===== src/rtl/tx_symbol_sequencer_if.sv =====
`default_nettype none
// +----------------------------------------------------------------------------+
// | Module   : tx_symbol_sequencer_if                                          |
// | Brief    : Byte handshake and symbol-mux drive bundle for the sequencer.   |
// | Revision : 1.0 - initial release                                           |
// +----------------------------------------------------------------------------+
interface tx_symbol_sequencer_if;
   logic [7:0] tx_data;
   logic       tx_valid;
   logic       tx_ready;
   logic       sB;
   logic       sA;
   logic [1:0] sym0;
   logic [1:0] sym1;
   logic       sym_strobe;
   logic       frame_done;

   modport master (
      output tx_data, tx_valid,
      input  tx_ready, sB, sA, sym0, sym1, sym_strobe, frame_done
   );

   modport slave (
      input  tx_data, tx_valid,
      output tx_ready, sB, sA, sym0, sym1, sym_strobe, frame_done
   );
endinterface
`default_nettype wire


===== src/rtl/tx_symbol_sequencer.sv =====
`default_nettype none
// +----------------------------------------------------------------------------+
// | Module   : tx_symbol_sequencer                                             |
// | Brief    : Frames a byte as preamble + 4 data dibits (+ parity symbol when |
// |            TX_PARITY_EN is defined) and drives the 2-bit symbol mux.       |
// | Revision : 1.0 - initial release                                           |
// +----------------------------------------------------------------------------+
module tx_symbol_sequencer #(
   parameter int PREAMBLE_LEN = 4,
   parameter int SYM_DIV      = 4
) (
   input  logic                    clk,
   input  logic                    rst,
   tx_symbol_sequencer_if.slave    bus
);

   localparam logic [7:0] c_last_tick = 8'(SYM_DIV - 1);
   localparam logic [3:0] c_last_pre  = 4'(PREAMBLE_LEN - 1);
   localparam logic [3:0] c_last_data = 4'd3;

   typedef enum logic [1:0] {
      IDLE     = 2'd0,
      PREAMBLE = 2'd1,
      DATA     = 2'd2
`ifdef TX_PARITY_EN
      ,
      PARITY   = 2'd3
`endif
   } state_t;

   state_t     r_state, w_state;
   logic [7:0] r_tick, w_tick;
   logic [3:0] r_idx, w_idx;
   logic [7:0] r_byte, w_byte;
   logic       w_wrap;

   logic       r_tx_ready, w_tx_ready;
   logic [1:0] r_sel, w_sel;
   logic [1:0] r_sym0, w_sym0;
   logic [1:0] r_sym1, w_sym1;
   logic       r_strobe, w_strobe;
   logic       r_done, w_done;

   always_ff @(posedge clk) begin
      if (rst) begin
         r_state    <= IDLE;
         r_tick     <= 8'd0;
         r_idx      <= 4'd0;
         r_byte     <= 8'd0;
         r_tx_ready <= 1'b0;
         r_sel      <= 2'b10;
         r_sym0     <= 2'b00;
         r_sym1     <= 2'b00;
         r_strobe   <= 1'b0;
         r_done     <= 1'b0;
      end else begin
         r_state    <= w_state;
         r_tick     <= w_tick;
         r_idx      <= w_idx;
         r_byte     <= w_byte;
         r_tx_ready <= w_tx_ready;
         r_sel      <= w_sel;
         r_sym0     <= w_sym0;
         r_sym1     <= w_sym1;
         r_strobe   <= w_strobe;
         r_done     <= w_done;
      end
   end

   always_comb begin
      w_state    = r_state;
      w_tick     = r_tick;
      w_idx      = r_idx;
      w_byte     = r_byte;
      w_wrap     = (r_tick == c_last_tick);

      case (r_state)
         IDLE: begin
            if (bus.tx_valid && r_tx_ready) begin
               w_state = PREAMBLE;
               w_tick  = 8'd0;
               w_idx   = 4'd0;
               w_byte  = bus.tx_data;
            end
         end
         default: begin
            w_tick = w_wrap ? 8'd0 : r_tick + 8'd1;
            if (w_wrap) begin
               w_idx = r_idx + 4'd1;
               if (r_state == PREAMBLE && r_idx == c_last_pre) begin
                  w_state = DATA;
                  w_idx   = 4'd0;
               end else if (r_state == DATA && r_idx == c_last_data) begin
`ifdef TX_PARITY_EN
                  w_state = PARITY;
`else
                  w_state = IDLE;
`endif
                  w_idx   = 4'd0;
               end
`ifdef TX_PARITY_EN
               else if (r_state == PARITY) begin
                  w_state = IDLE;
                  w_idx   = 4'd0;
               end
`endif
            end
         end
      endcase

      // Outputs are decoded from the next state so they land registered on the
      // same edge as the state change, keeping select and data aligned.
      w_tx_ready = 1'b0;
      w_sel      = 2'b10;
      w_sym0     = 2'b00;
      w_sym1     = 2'b00;
      w_strobe   = (w_state != IDLE) && (w_tick == 8'd0);
      w_done     = 1'b0;

      case (w_state)
         IDLE: w_tx_ready = 1'b1;
         PREAMBLE: begin
            w_sel  = 2'b00;
            w_sym0 = w_idx[0] ? 2'b01 : 2'b10;
         end
         DATA: begin
            w_sel = 2'b01;
            case (w_idx[1:0])
               2'd0:    w_sym1 = w_byte[7:6];
               2'd1:    w_sym1 = w_byte[5:4];
               2'd2:    w_sym1 = w_byte[3:2];
               default: w_sym1 = w_byte[1:0];
            endcase
`ifndef TX_PARITY_EN
            w_done = (w_idx == c_last_data) && (w_tick == c_last_tick);
`endif
         end
`ifdef TX_PARITY_EN
         PARITY: begin
            w_sel  = 2'b00;
            w_sym0 = {1'b1, ^w_byte};
            w_done = (w_tick == c_last_tick);
         end
`endif
         default: ;
      endcase
   end

   assign bus.tx_ready   = r_tx_ready;
   assign bus.sB         = r_sel[1];
   assign bus.sA         = r_sel[0];
   assign bus.sym0       = r_sym0;
   assign bus.sym1       = r_sym1;
   assign bus.sym_strobe = r_strobe;
   assign bus.frame_done = r_done;

endmodule
`default_nettype wire

===== src/flat_wrapper.sv =====
// flat-port wrapper written by rule: the top's interface ports become plain ports
module tx_symbol_sequencer_flat 
#(
   parameter int PREAMBLE_LEN = 4,
   parameter int SYM_DIV      = 4
)
  (clk, rst, bus_tx_data, bus_tx_valid, bus_tx_ready, bus_sB, bus_sA, bus_sym0, bus_sym1, bus_sym_strobe, bus_frame_done);
  tx_symbol_sequencer_if bus_i ();
  input  logic clk;
  input  logic rst;
  input wire logic [$bits(bus_i.tx_data)-1:0] bus_tx_data;
  input wire logic [$bits(bus_i.tx_valid)-1:0] bus_tx_valid;
  output wire logic [$bits(bus_i.tx_ready)-1:0] bus_tx_ready;
  output wire logic [$bits(bus_i.sB)-1:0] bus_sB;
  output wire logic [$bits(bus_i.sA)-1:0] bus_sA;
  output wire logic [$bits(bus_i.sym0)-1:0] bus_sym0;
  output wire logic [$bits(bus_i.sym1)-1:0] bus_sym1;
  output wire logic [$bits(bus_i.sym_strobe)-1:0] bus_sym_strobe;
  output wire logic [$bits(bus_i.frame_done)-1:0] bus_frame_done;
  assign bus_i.tx_data = bus_tx_data;
  assign bus_i.tx_valid = bus_tx_valid;
  assign bus_tx_ready = bus_i.tx_ready;
  assign bus_sB = bus_i.sB;
  assign bus_sA = bus_i.sA;
  assign bus_sym0 = bus_i.sym0;
  assign bus_sym1 = bus_i.sym1;
  assign bus_sym_strobe = bus_i.sym_strobe;
  assign bus_frame_done = bus_i.frame_done;
  tx_symbol_sequencer #(.PREAMBLE_LEN(PREAMBLE_LEN), .SYM_DIV(SYM_DIV)) u_core (.clk(clk), .rst(rst), .bus(bus_i));
endmodule

===== config.mk =====
export PLATFORM = asap7
export DESIGN_NAME = tx_symbol_sequencer_flat
export DESIGN_NICKNAME = d
export VERILOG_FILES = /design/src/rtl/tx_symbol_sequencer_if.sv /design/src/rtl/tx_symbol_sequencer.sv /design/src/flat_wrapper.sv
export SDC_FILE = /design/constraint.sdc
export NUM_CORES = 1
export LEC_CHECK = 0
export BUFFER_PORTS_ARGS = -buffer_cell BUFx3_ASAP7_75t_R
export CAP_MARGIN = 20
export CORE_ASPECT_RATIO = 0.6
export CORE_MARGIN = 1.5
export CORE_UTILIZATION = 45
export CORNER = TC
export CTS_CLUSTER_DIAMETER = 20
export DETAILED_ROUTE_END_ITERATION = 7
export HOLD_SLACK_MARGIN = 5.0
export PLACE_DENSITY = 0.66
export SETUP_SLACK_MARGIN = 5.0
export SLEW_MARGIN = 25
export SYNTH_ARGS = -nofsm -noshare
export SYNTH_HDL_FRONTEND = slang
export SYNTH_SLANG_ARGS = --single-unit

===== constraint.sdc =====
# times in ps, capacitances in fF
create_clock -name clk -period 700 [get_ports clk]
set_input_delay 70 -clock clk [delete_from_list [all_inputs] [get_ports clk]]
set_output_delay 70 -clock clk [all_outputs]
set_load 2 [all_outputs]

**Word level (Yosys, flattened, before mapping)**

Cells that the tools add are included.

- Output and inout bits: 9
- Register bits: 31
- Bits of input ports: 11
- Logic and storage cells: 55

- Bitwise logic cells: 2
- Mux-type cells: 19
- Reduce and logical (&&, ||, !) cells: 12
- Eq/ne operators: 10
- Add/sub/neg operators: 2

Operator list:

| cell | count |
|---|---|
| $mux W8 | 5 |
| $mux W4 | 5 |
| $eq A8 B2 Y1 const B | 2 |
| $mux W2 | 6 |
| $add A8 B1 Y8 const B | 1 |
| $eq A4 B2 Y1 const B | 2 |
| $logic_not A8 Y1 | 1 |
| $eq A2 B1 Y1 const B | 3 |
| $eq A2 B2 Y1 const B | 3 |
| $logic_not A2 Y1 | 3 |
| $pmux W2 S3 | 1 |
| $logic_and A1 B1 Y1 | 5 |
| $add A4 B1 Y4 const B | 1 |
| $pmux W2 S2 | 1 |
| $reduce_or A2 Y1 | 2 |
| $not A1 Y1 | 2 |
| $reduce_bool A2 Y1 | 1 |
| $mux W1 | 1 |

**Depth between registers and ports, before layout**

Gate-level depths: netlist (run 1).

- Depth after elaboration: 9
- Mapped depth: 8
- Gate-level depth less buffers: 6

**Worst setup path after synthesis (run 1)**

OpenSTA, ideal clock, no wires.

- Kind: register -> register
- From: register u_core.r_tick[5]
- To: register u_core.r_done (netlist: u_core.bus.frame_done)
- Setup slack: 390.3 ps
- Path buffers: 1
- Period minus slack after synthesis: 309.7 ps
- Data required time: 679.5 ps
- Library setup time: 20.5 ps
- Arrival time: 289.2 ps
- Cell stages (with the launch flop): 8
- Cells stage by stage: DFFHQNx1 BUFx6f AND4x1 AND4x2 XNOR2x1 AND2x4 AND5x2 AND4x2

- Word-level cells in the longest chain between the ends: 6
- Elaborated cells between the ends (all ways): 15
- Classes of those cells: 1 x add/sub; 4 x eq/ne; 7 x mux; 1 x bitwise; 2 x reduce/logical

Ends and longest elaborated chain:

| element | RTL line | text |
|---|---|---|
| from (decl) | tx_symbol_sequencer.sv:32 | `logic [7:0] r_tick, w_tick;` |
| from (signal assigned) | tx_symbol_sequencer.sv:58 | `r_tick <= w_tick;` |
| branches (longest 6 deep; another with $add A8 B1 Y8) | - |  |
| to (signal assigned) | tx_symbol_sequencer.sv:66 | `r_done <= w_done;` |
| to (decl) | tx_symbol_sequencer.sv:42 | `logic r_done, w_done;` |

Parallel ways; which one is timed is not known.
A chain may end at the register's enable or synchronous reset.

**Worst setup path after layout (run 1)**

- From: register u_core.r_state[0]
- To: register u_core.r_done (netlist: u_core.bus.frame_done)

- Word-level cells in the longest chain between the ends: 9
- Elaborated cells between the ends (all ways): 21
- Classes of those cells: 5 x eq/ne; 10 x mux; 1 x bitwise; 5 x reduce/logical

Ends and longest elaborated chain:

| element | RTL line | text |
|---|---|---|
| from (decl) | tx_symbol_sequencer.sv:31 | `state_t r_state, w_state;` |
| from (signal assigned) | tx_symbol_sequencer.sv:57 | `r_state <= w_state;` |
| $eq A2 B2 Y1 | tx_symbol_sequencer.sv:93 | `end else if (r_state == DATA && r_idx == c_last_data) begin` |
| $logic_and A1 B1 Y1 | tx_symbol_sequencer.sv:93 |  |
| $mux W2 | tx_symbol_sequencer.sv:93 |  |
| $mux W2 | tx_symbol_sequencer.sv:90 | `if (r_state == PREAMBLE && r_idx == c_last_pre) begin` |
| $mux W2 | tx_symbol_sequencer.sv:88 | `if (w_wrap) begin` |
| $mux W2 | tx_symbol_sequencer.sv:77 | `case (r_state)` |
| $eq A2 B2 Y1 | tx_symbol_sequencer.sv:120 | `case (w_state)` |
| $not A1 Y1 (no source line) | - |  |
| $reduce_or A2 Y1 (no source line) | - |  |

Parallel ways exist; a longest one is shown, timed or not.

==> out/metrics.csv, run 1 <==
stage,metric,value,unit
placed_design,Port Buffers,19,
timing,Worst slew margin,0.667,
floorplanning,Initial Util,0.470,
grt,first-pass GRT wire length,722,um
layout,fraction of layout cells with a size suffix above 1,0.335,
yosys,xor/xnor share of the synthesized area,0.0277,
power_and_ir_drop,power per cell area,3630,nW/um2
yosys,Mapped Area,23.7,um2
layout,"Design Area, Final",26.2,um2
critical_path,CP max FO,13,
clock_network,clock slew at reported path FFs,27,ps
min_path,Hold Path Class,in2reg,
timing,final hold violations,0,
timing,final setup TNS,0,ps
outcome,status,completed,
critical_path,Setup crit end kind,register,
placed_design,post-DP HPWL,342,um
grt,largest net degree at the start of global routing,32,
timing,Worst Tran Pin Value,107,ps
placed_design,GPL Wtd Cong,0.547,
power_and_ir_drop,register share of total power,0.597,
yosys,compound-gate portion of the synthesized area,0.169,
timing,Clock Skew,3.73,ps
yosys,top post-synthesis cells by area,"DFFHQNx1 38%, NOR2x1 5.9%, NAND2x1 4.4%",
drt,drt pass-1 iters,3,
clock_network,CTS hold repair buffers,0,
critical_path,R2R setup slack,325,ps
power_and_ir_drop,Clk pwr share,0.260,
clock_network,# resized after CTS,0,
power_and_ir_drop,cell internal pwr,70.6,uW
drt,post-route ant nets,0,
yosys,ys async rst share,0,
layout,total area of sequential cells,9.04,um2
layout,Area Overhead vs Synth,10.7,%
grt,All-Layer GR Usage,0.0521,
yosys,synthesized area per cell,0.130,um2
power_and_ir_drop,switching power share of the total,0.259,
drt,DR DRC count,0,
layout,fin nets,212,
timing,crit path time final,375,ps
yosys,Yosys warning total,1,
yosys,biggest area consumer among synthesized cells,DFFHQNx1,
floorplanning,IO Count,20,
timing,final worst path period share,0.535,
critical_path,Required @ worst endpoint,737,ps
layout,final antenna diode count,0,
layout,final core occ,0.520,
yosys,commonest register cell after synthesis,DFFHQNx1,
placed_design,dpl cell area,25.5,um2
yosys,share of Yosys cell area claimed by the top area cell type,0.381,
clock_network,Worst-Skew Late Latency,50,ps
power_and_ir_drop,Leakage,0.0245,uW
timing,setup violators final,0,
power_and_ir_drop,Net Switching,24.7,uW
drt,via count,1627,
grt,vias in the first global route,1448,
drt,DRT iter0 DRCs,44,
clock_network,clock sinks,31,
floorplanning,die area,107,um2
drt,WL/cell,1.85,um
yosys,adder-cell share of the synthesized area,0,
timing,Achievable Freq,2670,MHz
floorplanning,die width,12.4,um
yosys,Simple-Gate Fraction of Synth Area,0.336,
yosys,Syn Nets,194,
yosys,count of cell types in the netlist,35,
critical_path,Critical Path Start Type,register,
yosys,most common cell in the netlist,DFFHQNx1,
drt,drt total wl,443,um
clock_network,H-Tree Depth,2,
yosys,Mapped Cells,183,
yosys,Seq cells post-synth,31,
timing,RSZ-0062 raised after global routing,no,
clock_network,CTS Buf Count,5,
yosys,post-synthesis sequential area ratio,0.381,
power_and_ir_drop,VDD IR max,1.18,mV
floorplanning,core area,50.4,um2
layout,area of the multi-input gates,12.6,um2
power_and_ir_drop,combinational share of power,0.143,
run,Max-cap violations,0,
drt,vias per cell,6.78,
clock_network,clock buffer depth,2,
grt,total global routing overflow,0,
floorplanning,row count,20,
power_and_ir_drop,post-layout power,95.3,uW
floorplanning,Die Y,8.62,um
timing,hold_ws,47.4,ps
clock_network,CTS root buf,BUFx2,
yosys,largest family of logic cells by synthesized area,simple AND/OR/NAND/NOR gates,
timing,Max Slew Vio Count,0,
clock_network,setup bufs post-CTS,0,
clock_network,TritonCTS clock tree,built,
critical_path,crit path kind,reg2reg,
yosys,most frequent cells after synthesis,"31 x DFFHQNx1, 23 x INVx1, 16 x NOR2x1",
layout,FILL cells,293,
critical_path,CP arrival,412,ps
routing by layer:
metal / track usage / vias up / routed length, um
M1: - / 660 / -
M2: 0.141 / 859 / 198
M3: 0.0810 / 94 / 181
M4: 0.0241 / 14 / 54
M5: 0.0115 / 0 / 9
M6: 0 / 0 / 0
M7: 0 / - / 0
registers in the layout, indices dropped and copies added, names as in the netlist:
register / flops
u_core.r_state: 2
u_core.bus.frame_done: 1
u_core.bus.sym0: 2
u_core.r_tick: 8
u_core.bus.sym_strobe: 1
u_core.r_idx: 4
u_core.r_sel: 2
u_core.r_byte: 8
u_core.bus.sym1: 2
u_core.bus.tx_ready: 1
worst paths after layout:
kind / startpoint / to / cells after the start
setup / recovery: u_core.r_state[0] / u_core.bus.frame_done / 8
hold / removal: bus_tx_data[4] / u_core.r_byte[4] / 2
setup reg to reg: u_core.r_state[0] / u_core.bus.frame_done / 8
hold reg to reg: u_core.r_byte[7] / u_core.r_byte[7] / 2
placed cells by master (no fill, tap or decap), drive strengths merged, types with 2 or more instances in the layout:
cell type  Yosys  layout
AND4          11      11
BUF           10      27
DFFHQN        31      31
NAND2         13      13
AND5           2       2
AND2           9       9
INV           23      23
OR2            2       2
OR3            9       9
NAND3          3       3
AOI21          7       7
OA211          9       9
AND3          11      11
NOR2          16      16
OR5            2       2
XNOR2          3       3
AO21           7       7
OA21           6       6
power groups by stage:
stage          clock [uW]  sequential [uW]  combinational [uW]
6_report             24.7             56.9                13.6
5_1_grt              27.0             57.0                14.3
4_1_cts              25.4             56.9                13.2
3_5_place_dp            0             59.2                13.2
3_3_place_gp            0             59.2                13.0
2_1_floorplan           0             58.5                10.6
through the flow:
step | setup slack (ps) | cells
floorplan | 390 | 183
global placement | 300 | 232
detailed placement | 294 | 232
CTS | 293 | 238
global route | 315 | 240
finish | 325 | 240
kinds of logic after synthesis:
| kind of cell | Yosys count |
|---|---|
| AND/OR/NAND/NOR | 80 |
| AO/OA/AOI/OAI | 35 |
| buffers and inverters | 33 |
| flip-flops | 31 |
| XOR/XNOR | 4 |
final cells by class:
cell class,count,area share
clock buffers,6,0.0167
inverters,23,0.0383
multi-input cells,119,0.482
flip-flops and latches,31,0.344
well taps,40,0.0444
repair buffers,21,0.0744
worst max-delay path, cell delays in order (launching register included):
cell      delay, ps
DFFHQNx1         99
NAND2x2          23
OR3x1            57
BUFx6f           35
BUFx6f           26
AO32x1           35
NAND2x1          12
AND4x1           35
AND4x2           35
Power figures use the tool's default switching activity.
==> run 2: changes to the inputs <==
Settings changed: ABC_AREA set to 1, PLACE_DENSITY 0.66 to 0.68.
Clock period 700 ps to 300 ps, I/O delays scaled along.
==> run 2 against run 1 <==
Against the previous run: clock-buffer cell count rose by 1; clock skew grew 0.53 ps; setup slack lost 310 ps.
==> out/metrics.csv, run 2 <==
stage,metric,value,unit
outcome,status,completed,
timing,crit path time final,281,ps
layout,Top Registers,"u_core.r_byte: 8 flops, u_core.r_tick: 8 flops, u_core.r_idx: 4 flops",
timing,Achievable Freq,3550,MHz
floorplanning,Die Y,9.04,um
drt,drt total wl,442,um
critical_path,RR Endpoint,u_core.bus.sym1[0],
critical_path,FF-to-FF path depth,9,
power_and_ir_drop,Leakage,0.0305,uW
placed_design,post-DP HPWL,367,um
layout,fraction of layout cells with a size suffix above 1,0.324,
timing,RSZ-0062 raised after global routing,no,
drt,DRT iter0 DRCs,8,
yosys,most common cell in the netlist,INVx1,
timing,final worst path period share,0.938,
critical_path,CP arrival,320,ps
yosys,Mapped Area,27.4,um2
power_and_ir_drop,VDD IR max,3.79,mV
drt,drt pass-1 iters,4,
layout,total area of sequential cells,9.04,um2
grt,vias in the first global route,1612,
drt,post-route ant nets,0,
floorplanning,core area,56.9,um2
drt,M4 routed WL,48,um
floorplanning,Initial Util,0.480,
min_path,Worst Hold End,u_core.r_byte[0],
grt,first-pass GRT wire length,741,um
grt,All-Layer GR Usage,0.0500,
placed_design,GPL Wtd Cong,0.526,
min_path,Hold Crit Start,bus_tx_data[0],
power_and_ir_drop,power per cell area,8060,nW/um2
yosys,commonest register cell after synthesis,DFFHQNx1,
yosys,post-synthesis sequential area ratio,0.330,
drt,via count,1730,
layout,fin nets,266,
critical_path,CP max FO,4,
layout,most frequent cells in the layout,"35 x INVx1, 32 x NOR2x1, 32 x BUFx3, 31 x DFFHQNx1, 21 x NAND2x1",
critical_path,crit path kind,reg2reg,
floorplanning,IO Count,20,
min_path,WHS Path Cells,4,
yosys,top post-synthesis cells by area,"DFFHQNx1 33%, NOR2x1 10%, NAND2x1 6.7%",
yosys,most frequent cells after synthesis,"35 x INVx1, 32 x NOR2x1, 31 x DFFHQNx1",
yosys,biggest area consumer among synthesized cells,DFFHQNx1,
timing,Worst slew margin,0.798,
layout,Area Overhead vs Synth,15.7,%
layout,area of the multi-input gates,15.9,um2
clock_network,clock buffer depth,2,
layout,"most common cell after layout, fill and taps aside",INVx1,
critical_path,Setup crit end kind,register,
yosys,ys async rst share,0,
drt,M3 Wirelength,162,um
timing,Clock Skew,4.26,ps
layout,final antenna diode count,0,
layout,final core occ,0.556,
timing,Worst Tran Pin Value,64.8,ps
clock_network,Worst-Skew Late Latency,51,ps
run,Max-cap violations,0,
placed_design,Setup Slack @ Placement,10.9,ps
yosys,count of cell types in the netlist,25,
critical_path,reg2reg start,u_core.r_tick[0],
clock_network,H-Tree Depth,2,
yosys,Seq cells post-synth,31,
floorplanning,die area,118,um2
floorplanning,die width,13.1,um
drt,DR DRC count,0,
clock_network,clock sinks,31,
timing,final hold violations,0,
clock_network,clock slew at reported path FFs,31,ps
critical_path,Required @ worst endpoint,339,ps
drt,WL/cell,1.48,um
timing,final setup TNS,0,ps
clock_network,TritonCTS clock tree,built,
critical_path,R2R setup slack,19,ps
yosys,Yosys warning total,1,
drt,wire length on M2,222,um
clock_network,CTS root buf,BUFx2,
yosys,synthesized area per cell,0.125,um2
grt,largest net degree at the start of global routing,16,
grt,total global routing overflow,0,
yosys,Mapped Cells,219,
yosys,share of Yosys cell area claimed by the top area cell type,0.330,
min_path,Hold Path Class,in2reg,
layout,FILL cells,280,
floorplanning,row count,21,
timing,Max Slew Vio Count,0,
drt,vias per cell,5.81,
critical_path,Setup crit start,u_core.r_tick[0],
yosys,Syn Nets,230,
timing,final setup margin,18.7,ps
clock_network,CTS Buf Count,5,
placed_design,Port Buffers,19,
timing,setup violators final,0,
critical_path,Critical Path Start Type,register,
-- run 2: cell count changes after synthesis, sizes merged, moves of 4 or more --
cell,change
AND3,-4
AND4,-11
AO21,+4
AOI21,+7
BUF,-5
INV,+15
NAND2,+18
NAND3,+5
NOR2,+22
OA211,-9
OAI21,+9
OR3,-7
-- run 2: cell families (layout without fill, tap and decap cells) --
family	after synthesis	after routing	share of synthesized area
AND/OR/NAND/NOR	103	103	0.412
XOR/XNOR	2	2	0.0117
buffers and inverters	43	80	0.0890
AO/OA/AOI/OAI	40	40	0.157
flip-flops	31	31	0.330
-- run 2: worst max path at each step --
stage                             to  slack, ps  depth (start not counted)
2_1_floorplan     u_core.bus.sym1[0]         28                         10
3_3_place_gp      u_core.bus.sym1[0]         19                         10
3_5_place_dp      u_core.bus.sym1[0]         11                         10
4_1_cts           u_core.bus.sym1[0]         10                         10
5_1_grt        u_core.bus.frame_done          8                          9
6_report          u_core.bus.sym1[0]         19                          9
-- run 2: area by class of cell --
cell class | instances | share of cell area
multi-input cells | 145 | 0.502
flip-flops and latches | 31 | 0.286
repair buffers | 34 | 0.0953
inverters | 38 | 0.0548
well taps | 42 | 0.0387
clock buffers | 7 | 0.0216
clock inverters | 1 | 0.00230
-- run 2: what timing repair did --
item                                   CTS  global route
setup endpoints to repair                0             2
gates resized for setup                  0             0
hold buffers                             1             0
setup buffers                            0             5
endpoints found under the hold margin    1             0
-- run 2: per-layer routing --
| layer | part of all wire | vias to the layer above | GRT usage |
|---|---|---|---|
| M6 | 0 | 0 | 0 |
| M5 | 0.018 | 0 | 0.0113 |
| M7 | 0 | - | 0 |
| M3 | 0.37 | 74 | 0.0776 |
| M4 | 0.11 | 12 | 0.0237 |
| M1 | - | 746 | - |
| M2 | 0.50 | 898 | 0.133 |
-- run 2: per-stage QoR --
stage,std cells,instance area (um2),total power [uW],hold slack [ps]
after floorplan,219,27.4,169,52.7
after global placement,284,30.3,179,63.4
after detailed placement,284,30.3,178,62.4
after CTS,293,31.2,256,8.84
after global routing,298,31.7,262,7.44
final,298,31.7,255,8.94
-- run 2: where the power goes --
part	switching (uW)	internal, uW
sequential	2.66	128
clock	43.8	38.2
combinational	23.4	19.5
-- run 2: critical path, cell delays in order, from the launching register on --
cell and delay (ps):
DFFHQNx1 73, NOR2x2 30, BUFx6f 24, NAND2x2 9, NOR2x2 19, NAND2x2 15
AO21x2 36, NOR2x2 25, OAI21x1 19, AOI21x1 15
==> run 3: changes to the inputs <==
Settings changed: PLACE_DENSITY 0.68 to 0.65.
Clock period 300 ps to 350 ps, I/O delays scaled along.
==> run 3 against run 2 <==
Against the previous run: core utilization down 1.7 points; power down 8.7%; critical path type unchanged; sequential power down 14%; clock-buffer cell count up 1; non-clock buffer count down 13; critical endpoint unchanged; final cell count down 4.4%; die area unchanged; hold slack better by 7.3 ps; register-to-register slack better by 26 ps.
==> out/metrics.csv, run 3 (synthesis results as in run 2) <==
stage,metric,value,unit
critical_path,Required @ worst endpoint,389,ps
floorplanning,IO Count,20,
placed_design,post-DP HPWL,361,um
critical_path,crit path kind,reg2reg,
drt,DRT iter0 DRCs,35,
layout,fraction of layout cells with a size suffix above 1,0.288,
floorplanning,die width,13.1,um
power_and_ir_drop,VDD IR max,3.12,mV
timing,Worst Tran Pin Value,80.5,ps
timing,final setup TNS,0,ps
grt,first-pass GRT wire length,733,um
drt,wire length on M2,228,um
timing,RSZ-0062 raised after global routing,no,
drt,drt total wl,442,um
placed_design,GPL Wtd Cong,0.519,
timing,Worst slew margin,0.748,
floorplanning,Die Y,9.04,um
drt,vias per cell,5.88,
timing,crit path time final,306,ps
timing,Clock Skew,4.60,ps
critical_path,Crit-path slowest cell,DFFHQNx1,
placed_design,Port Buffers,19,
drt,WL/cell,1.55,um
timing,Max Slew Vio Count,0,
floorplanning,core area,56.9,um2
clock_network,clock sinks,31,
drt,post-route ant nets,0,
min_path,Hold Path Class,in2reg,
timing,hold_ws,16.3,ps
layout,most frequent cells in the layout,"35 x INVx1, 32 x NOR2x1, 31 x DFFHQNx1, 21 x NAND2x1, 21 x BUFx3",
floorplanning,row count,21,
drt,M3 Wirelength,164,um
timing,final hold violations,0,
layout,Top Registers,"u_core.r_byte: 8 flops, u_core.r_tick: 8 flops, u_core.r_idx: 4 flops",
run,Max-cap violations,0,
critical_path,Critical Path Start Type,register,
clock_network,TritonCTS clock tree,built,
critical_path,CP arrival,345,ps
timing,setup violators final,0,
grt,total global routing overflow,0,
floorplanning,die area,118,um2
clock_network,H-Tree Depth,2,
clock_network,CTS hold repair buffers,0,
clock_network,clock buffer depth,2,
layout,final antenna diode count,0,
layout,fin nets,253,
clock_network,CTS root buf,BUFx2,
clock_network,CTS Buf Count,5,
critical_path,Critical Path Max Stage Delay,82,ps
floorplanning,Initial Util,0.480,
drt,via count,1675,
clock_network,clock slew at reported path FFs,30,ps
clock_network,Worst-Skew Late Latency,52,ps
critical_path,worst-path cell chain,"AND2x4, NAND2x2, NAND2x1, OAI21x1, NAND2x2, INVx3, NOR2x1, AOI21x1, AOI21x1",
grt,largest net degree at the start of global routing,17,
critical_path,R2R setup slack,44,ps
drt,M4 routed WL,39,um
critical_path,Setup crit end kind,register,
grt,All-Layer GR Usage,0.0500,
layout,Area Overhead vs Synth,12.2,%
critical_path,CP max FO,13,
layout,"most common cell after layout, fill and taps aside",INVx1,
drt,DR DRC count,0,
power_and_ir_drop,Leakage,0.0286,uW
drt,drt pass-1 iters,2,
clock_network,# resized after CTS,0,
power_and_ir_drop,power per cell area,7590,nW/um2
timing,Achievable Freq,3270,MHz
grt,vias in the first global route,1553,
outcome,status,completed,
clock_network,setup bufs post-CTS,0,
timing,final worst path period share,0.874,
==> run 3: changes by cell type in the layout (fill, tap and decap cells not counted), sizes merged <==
cell / previous run / this run
INV: 39 / 38
BUF: 41 / 29
==> run 3: worst max-delay path, delay by kind of cell, from the launching register on <==
| family | cells | cell delay, ps |
|---|---|---|
| AND/OR/NAND/NOR | 5 | 147 |
| flip-flops | 1 | 82 |
| AO/OA/AOI/OAI | 3 | 48 |
| buffers and inverters | 1 | 13 |
==> run 3: metal layers <==
metal / vias up / GRT usage / share of wire
M6: 0 / 0 / 0
M4: 19 / 0.0230 / 0.088
M1: 720 / - / -
M5: 0 / 0.0135 / 0.020
M2: 870 / 0.135 / 0.52
M7: - / 0 / 0
M3: 66 / 0.0746 / 0.37
==> run 3: per-stage QoR <==
stage	setup slack (ps)	area (um2)	instances	total power (uW)	util
2_1_floorplan	77.8	27.4	219	145	-
3_3_place_gp	52.3	29.7	277	151	0.522
3_5_place_dp	47.2	29.7	277	151	0.522
4_1_cts	45.2	30.7	285	234	0.539
5_1_grt	29.7	30.7	285	239	0.539
6_report	44.3	30.7	285	233	0.539
==> run 3: worst paths after layout <==
kind | endpoint | cells after the start | startpoint
setup reg to reg | u_core.bus.sym1[0] | 9 | u_core.r_state[0]
hold reg to reg | u_core.r_byte[5] | 2 | u_core.r_byte[5]
hold / removal | u_core.r_byte[1] | 4 | bus_tx_data[1]
setup / recovery | u_core.bus.sym1[0] | 9 | u_core.r_state[0]
==> run 3: layout make-up <==
cell class | instances | area (um2)
clock buffer | 8 | 0.977
multi-input combinational | 145 | 15.9
tap | 42 | 1.22
timing repair buffer | 21 | 1.84
fill | 302 | 26.3
inverter | 38 | 1.74
sequential | 31 | 9.04
==> run 3: power by group <==
group          switching, uW  internal, uW
logic                   19.2          14.6
registers               2.52           109
clock network           37.1          50.2
total                   58.8           174
